[src/rtl/evb_pkg.sv]
// Shared definitions for the EVB job scheduler: FSM encoding, job field widths, status codes.
// Latency: n/a (package only).
// Backpressure: n/a (package only).
package evb_pkg;

    // Engine job field widths
    localparam int A_W = 3;
    localparam int B_W = 5;
    localparam int X_W = 16;
    localparam int N_W = 5;

    // Status word reported when the watchdog gives up on the engine
    localparam logic [31:0] STATUS_TIMEOUT = 32'hDEAD_0001;
    // Status word held in rsp_status while reset is applied
    localparam logic [31:0] STATUS_RESET   = 32'hFFFF_FFFF;

    typedef enum logic [1:0] {
        S_IDLE  = 2'd0,
        S_START = 2'd1,
        S_WAIT  = 2'd2,
        S_RESP  = 2'd3
    } state_t;

    // Latched job fields handed to the engine
    typedef struct packed {
        logic [A_W-1:0] a;
        logic [B_W-1:0] b;
        logic [X_W-1:0] xb;
        logic [N_W-1:0] n;
    } job_t;

endpackage

[src/rtl/rr_picker.sv]
// Combinational round-robin select: first asserted req_valid at or after rr_ptr, circularly.
// Latency: zero cycles (pure combinational).
// Backpressure: none; the caller decides whether the pick is consumed.
//
// Ports:
//   req_valid  per-requester request vector
//   rr_ptr     index with the highest priority this round
//   pick_vld   at least one request is pending
//   pick_id    index of the winning requester (valid with pick_vld)
module rr_picker #(
    parameter int NUM_REQ = 4,
    parameter int ID_W    = 2
) (
    input  logic [NUM_REQ-1:0] req_valid,
    input  logic [ID_W-1:0]    rr_ptr,
    output logic               pick_vld,
    output logic [ID_W-1:0]    pick_id
);

    int idx;

    // Walk offsets from farthest to nearest so the nearest valid requester
    // after rr_ptr is the last (and therefore winning) assignment.
    always_comb begin
        pick_vld = 1'b0;
        pick_id  = '0;
        idx      = 0;
        for (int i = NUM_REQ - 1; i >= 0; i--) begin
            idx = int'(rr_ptr) + i;
            if (idx >= NUM_REQ) begin
                idx = idx - NUM_REQ;
            end
            if (req_valid[ID_W'(idx)]) begin
                pick_vld = 1'b1;
                pick_id  = ID_W'(idx);
            end
        end
    end

endmodule

[src/rtl/evb_scheduler.sv]
// Round-robin scheduler sharing one EVB engine between NUM_REQ requesters, one job at a time.
// Latency: accept at T (req_ready), eng_start at T+1, rsp_valid the cycle after eng_done.
// Backpressure: rsp_valid holds with stable rsp_* until rsp_ready; no new job is accepted meanwhile.
//
// Ports:
//   clk, rst                        clock (rising edge), asynchronous active-low reset
//   req_valid / req_ready           per-requester request, one-hot accept pulse (IDLE only)
//   req_A/b/xb/N/addr               packed per-requester job fields (requester i at slice i)
//   eng_start, eng_A/b/xb/N/addr    one-cycle start pulse and latched job fields to the engine
//   eng_done, eng_result/status     engine completion pulse and its outputs
//   rsp_valid/ready, rsp_id/result/status   response handshake back to the requesters
//   busy                            high whenever the FSM is not in IDLE
//
// Optional feature: define EVB_SCHED_TIMEOUT_EN to add a WAIT watchdog that forces a
// response with status STATUS_TIMEOUT after TIMEOUT cycles without eng_done.
module evb_scheduler
    import evb_pkg::*;
#(
    parameter int NUM_REQ = 4,
    parameter int ADDR_W  = 10,
    parameter int TIMEOUT = 1024,
    localparam int ID_W   = (NUM_REQ > 1) ? $clog2(NUM_REQ) : 1
) (
    input  logic                    clk,
    input  logic                    rst,

    input  logic [NUM_REQ-1:0]        req_valid,
    output logic [NUM_REQ-1:0]        req_ready,
    input  logic [NUM_REQ*A_W-1:0]    req_A,
    input  logic [NUM_REQ*B_W-1:0]    req_b,
    input  logic [NUM_REQ*X_W-1:0]    req_xb,
    input  logic [NUM_REQ*N_W-1:0]    req_N,
    input  logic [NUM_REQ*ADDR_W-1:0] req_addr,

    output logic                    eng_start,
    output logic [A_W-1:0]          eng_A,
    output logic [B_W-1:0]          eng_b,
    output logic [X_W-1:0]          eng_xb,
    output logic [N_W-1:0]          eng_N,
    output logic [ADDR_W-1:0]       eng_addr,
    input  logic                    eng_done,
    input  logic [31:0]             eng_result,
    input  logic [31:0]             eng_status,

    output logic                    rsp_valid,
    input  logic                    rsp_ready,
    output logic [ID_W-1:0]         rsp_id,
    output logic [31:0]             rsp_result,
    output logic [31:0]             rsp_status,

    output logic                    busy
);

    state_t            state;
    logic [ID_W-1:0]   rr_ptr;
    job_t              job;
    logic [ADDR_W-1:0] job_addr;

    logic              pick_vld;
    logic [ID_W-1:0]   pick_id;
    logic              wait_expired;
    logic [ID_W-1:0]   next_ptr;

    rr_picker #(
        .NUM_REQ (NUM_REQ),
        .ID_W    (ID_W)
    ) u_rr_picker (
        .req_valid (req_valid),
        .rr_ptr    (rr_ptr),
        .pick_vld  (pick_vld),
        .pick_id   (pick_id)
    );

    // The accept pulse must coincide with the IDLE cycle in which the pick is
    // sampled, so it is decoded from the state register rather than registered.
    // Gating with rst keeps it low while reset is held, even with requests pending.
    always_comb begin
        req_ready = '0;
        if (rst && (state == S_IDLE) && pick_vld) begin
            req_ready[pick_id] = 1'b1;
        end
    end

    // The next round starts just after the requester that was served.
    assign next_ptr = (rsp_id == ID_W'(NUM_REQ - 1)) ? '0 : rsp_id + 1'b1;

    assign eng_A    = job.a;
    assign eng_b    = job.b;
    assign eng_xb   = job.xb;
    assign eng_N    = job.n;
    assign eng_addr = job_addr;

`ifdef EVB_SCHED_TIMEOUT_EN
    localparam int CNT_W = (TIMEOUT > 1) ? $clog2(TIMEOUT) : 1;
    logic [CNT_W-1:0] wait_cnt;

    assign wait_expired = (wait_cnt == CNT_W'(TIMEOUT - 1));
`else
    logic unused_timeout;

    assign wait_expired   = 1'b0;
    assign unused_timeout = (TIMEOUT != 0);
`endif

    always_ff @(posedge clk or negedge rst) begin
        if (!rst) begin
            state      <= S_IDLE;
            rr_ptr     <= '0;
            eng_start  <= 1'b0;
            rsp_valid  <= 1'b0;
            busy       <= 1'b0;
            rsp_id     <= '0;
            rsp_result <= '0;
            rsp_status <= STATUS_RESET;
            job        <= '0;
            job_addr   <= '0;
`ifdef EVB_SCHED_TIMEOUT_EN
            wait_cnt   <= '0;
`endif
        end else begin
            case (state)
                S_IDLE: begin
                    if (pick_vld) begin
                        state     <= S_START;
                        eng_start <= 1'b1;
                        busy      <= 1'b1;
                        rsp_id    <= pick_id;
                        job.a     <= req_A[pick_id*A_W +: A_W];
                        job.b     <= req_b[pick_id*B_W +: B_W];
                        job.xb    <= req_xb[pick_id*X_W +: X_W];
                        job.n     <= req_N[pick_id*N_W +: N_W];
                        job_addr  <= req_addr[pick_id*ADDR_W +: ADDR_W];
                    end
                end

                S_START: begin
                    state     <= S_WAIT;
                    eng_start <= 1'b0;
`ifdef EVB_SCHED_TIMEOUT_EN
                    wait_cnt  <= '0;
`endif
                end

                S_WAIT: begin
                    // A real completion beats a watchdog expiry in the same cycle.
                    if (eng_done) begin
                        state      <= S_RESP;
                        rsp_valid  <= 1'b1;
                        rsp_result <= eng_result;
                        rsp_status <= eng_status;
                    end else if (wait_expired) begin
                        state      <= S_RESP;
                        rsp_valid  <= 1'b1;
                        rsp_result <= '0;
                        rsp_status <= STATUS_TIMEOUT;
                    end
`ifdef EVB_SCHED_TIMEOUT_EN
                    else begin
                        wait_cnt <= wait_cnt + 1'b1;
                    end
`endif
                end

                S_RESP: begin
                    if (rsp_ready) begin
                        state     <= S_IDLE;
                        rsp_valid <= 1'b0;
                        busy      <= 1'b0;
                        rr_ptr    <= next_ptr;
                    end
                end

                default: begin
                    state <= S_IDLE;
                end
            endcase
        end
    end

endmodule

[config.mk]
export PLATFORM = asap7
export DESIGN_NAME = evb_scheduler
export DESIGN_NICKNAME = d
export VERILOG_FILES = /design/src/rtl/evb_pkg.sv /design/src/rtl/rr_picker.sv /design/src/rtl/evb_scheduler.sv
export SDC_FILE = /design/constraint.sdc
export NUM_CORES = 1
export LEC_CHECK = 0
export ABC_AREA = 0
export BUFFER_PORTS_ARGS = -buffer_cell BUFx2_ASAP7_75t_R
export CORE_MARGIN = 1.5
export CORE_UTILIZATION = 36
export CORNER = WC
export CTS_CLUSTER_SIZE = 40
export DETAILED_ROUTE_END_ITERATION = 16
export PLACE_DENSITY = 0.71
export SYNTH_ARGS = -nofsm -noshare
export SYNTH_HDL_FRONTEND = slang
export SYNTH_SLANG_ARGS = --single-unit
[constraint.sdc]
# times in ps, capacitances in fF
create_clock -name clk -period 1090 [get_ports clk]
set_input_delay 218 -clock clk [delete_from_list [all_inputs] [get_ports clk]]
set_output_delay 218 -clock clk [all_outputs]
set_load 10 [all_outputs]
==> results of run 1 <==
==> where the power goes <==
part / switching (uW) / internal (uW)
clock: 35.8 / 15.6
combinational: 303 / 145
sequential: 30.1 / 168
==> per-stage QoR <==
stage	util (%)	cells	total power [uW]	worst slack [ps]
after floorplan	-	749	568.6	315.7
after global placement	49.35	1169	649.9	291.3
after detailed placement	49.35	1169	652.4	287.9
after CTS	50.27	1184	703.2	288.2
after global routing	50.27	1184	723.2	276.8
final	50.27	1184	698.6	287.3
==> state kept, by name, indices dropped and copies added (netlist names) <==
name	flops
eng_N	5
eng_b	5
eng_xb	16
busy	1
rsp_status	32
rsp_valid	1
eng_addr	10
rsp_result	32
eng_A	3
state	2
rsp_id	2
rr_ptr	2
eng_start	1
==> area by class of cell <==
class | instances | area (um^2) | share of cell area [%]
repair buffers | 350 | 25.65 | 21.09
tie cells | 112 | 4.899 | 4.029
inverters | 117 | 5.132 | 4.221
clock buffers | 9 | 0.9185 | 0.7555
multi-input cells | 364 | 37.88 | 31.15
well taps | 114 | 3.324 | 2.734
clock inverters | 6 | 1.327 | 1.091
flip-flops and latches | 112 | 42.46 | 34.92
==> synthesized netlist by cell type <==
cell         instances  area [um^2]
AOI211x1             1       0.1750
AND3x1              61        5.336
AND2x4               1       0.1458
OR3x1                3       0.2624
AO221x2              1       0.1604
NOR2x2               2       0.2916
BUFx6f               7        1.021
OA21x2               5       0.5103
BUFx3                3       0.2624
BUFx2               32        2.333
BUFx4f               2       0.2333
AOI221x1            13        2.654
AO21x1              83        7.261
OA22x2              28        4.082
TIEHIx1              1      0.04374
OR4x1                1       0.1021
OAI22x1              1       0.1458
AOI21x1              1       0.1166
AND2x2               2       0.1750
XOR2x2               1       0.1604
INVx1              116        5.074
OA211x2              1       0.1166
AO221x1             27        3.937
INVx2                1      0.05832
AOI22x1             12        1.750
DFFASRHQNx1        112        42.46
OR2x2               27        2.362
NOR2x1              65        5.686
NAND2x1             28        2.449
==> path summary, 6_finish.rpt <==
check                                            from                          to  slack [ps]
worst max register to register  rr_ptr[1]$_DFFE_PN0P_        eng_N[0]$_DFFE_PN0P_         522
max in group asynchronous                         rst  rsp_status[21]$_DFFE_PN1P_         684
worst min-delay path            eng_xb[8]$_DFFE_PN0P_       eng_xb[8]$_DFFE_PN0P_          82
min in group asynchronous                         rst   rsp_result[3]$_DFFE_PN0P_         136
worst max-delay path                     req_valid[0]                req_ready[3]         287
worst min register to register  eng_xb[8]$_DFFE_PN0P_       eng_xb[8]$_DFFE_PN0P_          82
==> critical path, cell delays in order <==
cell and delay, ps:
BUFx2 35, AND2x2 35, AO21x1 38, AO221x2 67, NOR2x2 70, AND3x1 54
BUFx2 60
==> kinds of logic after synthesis <==
kind of cell / Yosys count / share of synthesized area (%)
buf+inv: 161 / 10.05
compound gates: 173 / 23.40
flops: 112 / 47.51
simple gates: 190 / 18.81
other cells: 1 / 0.04895
xor+xnor: 1 / 0.1795
==> routing by layer <==
metal,vias up,wire (um),track usage [%]
M5,2,375,6.673
M4,256,345,4.246
M1,2862,-,-
M3,606,1067,15.12
M2,3829,836,17.61
M7,-,0,0
M6,2,0,0
==> impl_metrics.csv, run 1 <==
group,metric,value,unit
routing,routedWlPerCell,2.217,um
cts,clock_sinks,112,
cts,path_clk_slew,53,ps
placement,port-buffer-count,339,
yosys,synth-seq-area-share,47.51,%
setup_path,endpoint_kind,"primary output",
sta,min_period,802.7,ps
layout,nets,1294,
routing,ant_nets,0,
routing,drt_iter0_drc,286,
sta,max_slew.worst_pin.slew,265.7,ps
min_path,hold_class,"reg2reg",
floorplan,die_area,351.8,um^2
floorplan,start_util,36.95,%
routing,viasPerCell,6.383,
sta,maxSlewHeadroom,16.96,%
layout,stdcell_area,121.6,um^2
job,maxCapViolCount,0,
grt,grt.overflow.total,0,
cts,cts_buffers,9,
power,p_leak,1.080,uW
sta,drv_slew,0,
layout,layout_commonest_cell,"BUFx2",
layout,layout_common_cells,"345 x BUFx2, 116 x INVx1, 112 x DFFASRHQNx1, 112 x TIEHIx1, 83 x AO21x1",
cts,cts_tree,"done",
layout,diodes,0,
cts,cts_buffer_depth,2,
setup_path,cp.arrival,585,ps
sta,fin_tns_setup,0,ps
grt,grt_pass1_wl,3853,um
floorplan,chipWidth,18.76,um
power,ir_drop,1.933,mV
setup_path,critPathMaxFanout,28,
yosys,syn_area_per_cell,0.1401,um^2
cts,postCtsSetupRepairBufs,0,
min_path,min_path_cells,1,
power,p_per_area,5746,mW/mm^2
floorplan,io_pins,340,
setup_path,start_kind,"input port",
sta,finalCritPeriodShare,73.64,%
grt,grt_pass1_vias,7102,
grt,grt_usage,8.717,%
setup_path,r2r_cells,7,
outcome,run_status,"completed",
cts,ctsResizeCount,0,
sta,hold_viol_final,0,
grt,grt_max_degree,88,
layout,syn_to_final_growth,36.06,%
cts,root_buffer,"BUFx4",
layout,fillers,1322,
floorplan,die_h,18.76,um
routing,routed_wl,2625,um
cts,htreeDepth,3,
sta,fmax,1.246,GHz
yosys,synthDistinctLibCells,29,
sta,holdWs,81.99,ps
floorplan,core-area,241.8,um^2
sta,rsz0062_at_grt,"no",
routing,firstDrtPassIters,4,
routing,via_count,7557,
yosys,ys_ff_latch,112,
sta,finalSetupViolations,0,
layout,drive_above_1_share,40.56,%
floorplan,core.rowCount,57,
sta,skew,9.240,ps
placement,gp_congestion,0.5820,
routing,drc_errors,0,
setup_path,required,872,ps
placement,hpwl,2069,um
yosys,ys_warn_count,1,
placement,placed_cell_area,119.3,um^2
setup_path,crit_type,"in2out",
cts,ctsHoldBuffers,0,
cts,clk_latency,102,ps
yosys,netlist_area,89.36,um^2
yosys,syn_inst,638,
(Power assumes the default switching activity.)
==> run 2: changes to the inputs <==
- PLACE_DENSITY: 0.71 -> 0.73
- clock period: 1090 -> 670 ps (I/O delays scaled with it)
==> impl_metrics.csv, run 2 (same netlist as run 1, synthesis figures left out) <==
group,metric,value,unit
outcome,run_status,"completed",
setup_path,crit_buf_inv,1,
layout,layout_common_cells,"350 x BUFx2, 115 x INVx1, 112 x DFFASRHQNx1, 112 x TIEHIx1, 83 x AO21x1",
floorplan,io_pins,340,
layout,syn_to_final_growth,38.36,%
cts,clk_latency,101,ps
sta,finalSetupViolations,0,
power,p_per_area,9328,mW/mm^2
floorplan,core-area,241.8,um^2
grt,grt_max_degree,54,
layout,diodes,0,
sta,rsz0062_at_grt,"no",
cts,cts_buffers,9,
sta,hold_viol_final,0,
layout,fin_cells,1197,
min_path,hold_class,"in2async",
routing,firstDrtPassIters,3,
floorplan,chipWidth,18.76,um
routing,ant_nets,0,
placement,placed_cell_area,120.1,um^2
routing,routed_wl,2640,um
sta,fmax,1.552,GHz
power,pwr-share-clk,8.3,%
grt,grt_pass1_vias,7085,
setup_path,reg2reg_from,"rr_ptr[1]$_DFFE_PN0P_",
setup_path,cp.arrival,510,ps
setup_path,crit_type,"reg2out",
routing,via_count,7610,
power,power_switching,607.9,uW
job,maxCapViolCount,0,
cts,cts_tree,"done",
power,ir_drop,3.007,mV
sta,fin_tns_setup,0,ps
floorplan,die_h,18.76,um
setup_path,path_delay_family,"flip-flops",
power,internal_power,544.3,uW
cts,clock_sinks,112,
power,sw_frac_of_total,52.71,%
setup_path,slowest_delay,124,ps
sta,skew,7.968,ps
cts,root_buffer,"BUFx4",
grt,grt.overflow.total,0,
layout,nets,1306,
layout,drive_above_1_share,41.37,%
power,power_frac_seq,27.9,%
layout,stdcell_area,123.6,um^2
routing,routedWlPerCell,2.206,um
setup_path,start_kind,"register",
routing,drt_iter0_drc,129,
sta,min_period,644.2,ps
setup_path,cpMaxStageDelayCell,"DFFASRHQNx1",
routing,viasPerCell,6.358,
cts,path_clk_slew,57,ps
power,p_leak,1.110,uW
sta,drv_slew,0,
cts,ctsHoldBuffers,0,
placement,gp_congestion,0.5558,
floorplan,die_area,351.8,um^2
grt,grt_pass1_wl,3854,um
routing,drc_errors,0,
routing,wl_m4,327,um
setup_path,critPathMaxFanout,9,
layout,layout_commonest_cell,"BUFx2",
sta,finalCritPeriodShare,96.14,%
sta,maxSlewHeadroom,31.85,%
setup_path,required,536,ps
sta,max_slew.worst_pin.slew,218.1,ps
cts,htreeDepth,3,
routing,wirelength_m2,860,um
setup_path,path_cells,"AND2x2, AO21x1, AO221x2, AND2x4, AND3x1, BUFx3",
floorplan,start_util,36.95,%
cts,cts_buffer_depth,2,
setup_path,endpoint_kind,"primary output",
power,p_comb_share,63.8,%
placement,port-buffer-count,339,
placement,dp_cells,1177,
setup_path,crit_start,"rr_ptr[1]$_DFFE_PN0P_",
grt,grt_usage,8.741,%
routing,m3_length,1119,um
placement,hpwl,2111,um
floorplan,core.rowCount,57,
-- run 2: area by class of cell --
class                   count  area, um^2
flip-flops and latches    112       42.46
well taps                 114       3.324
repair buffers            362       26.71
fillers                  1314       118.2
multi-input cells         364       37.88
tie cells                 112       4.899
inverters                 117       5.147
clock inverters             6       2.100
clock buffers              10       1.123
-- run 2: worst paths after layout --
check,endpoint,slack (ps),depth (start not counted)
setup / recovery,req_ready[0],26,6
hold / removal,eng_addr[2]$_DFFE_PN0P_,31,1
setup reg to reg,eng_addr[4]$_DFFE_PN0P_,63,9
hold reg to reg,eng_A[0]$_DFFE_PN0P_,82,1
max in group asynchronous,rsp_status[12]$_DFFE_PN1P_,385,2
min in group clk,rsp_result[0]$_DFFE_PN0P_,48,2
-- run 2: repair_timing --
action | in CTS | in global routing
hold endpoints to repair | 0 | 0
endpoints found under the setup margin | 2 | 2
setup buffers | 4 | 0
gates resized for setup | 1 | 2
pin swaps | 1 | 0
gates cloned | 0 | 0
-- run 2: metal layers --
layer,up-vias,global-route usage (%),share of wire [%]
M1,2887,-,-
M2,3884,17.65,33
M3,602,15.84,42
M4,237,4.011,12
M5,0,6.040,13
M6,0,0,0
M7,-,0,0
-- run 2: power by group through the flow --
stage / Clock (uW) / Sequential [uW] / Combinational [uW]
CTS: 97.8 / 322 / 741
detailed placement: 0 / 327 / 736
finish: 95.4 / 322 / 736
global placement: 0 / 326 / 733
global route: 102 / 327 / 763
floorplan: 0 / 321 / 604
-- run 2: per-stage QoR --
| step | util, % | hold slack [ps] | worst slack [ps] | power [uW] |
|---|---|---|---|---|
| 3_5_place_dp | 49.64 | 83.46 | 72.78 | 1063 |
| 3_3_place_gp | 49.64 | 82.36 | 79.93 | 1059 |
| 2_1_floorplan | - | 80.30 | 63.70 | 924.6 |
| 4_1_cts | 51.11 | 36.58 | 8.773 | 1161 |
| 6_report | 51.12 | 30.68 | 25.84 | 1153 |
| 5_1_grt | 51.12 | 29.71 | 6.542 | 1192 |
-- run 2: worst reg2reg max path, stage by stage, from the launching register on --
cell and delay [ps]:
DFFASRHQNx1 124, BUFx2 50, OA211x2 52, OAI22x1 35
BUFx3 42, BUFx2 30, BUFx2 103, AND3x1 84
OR2x2 29, OA22x2 31
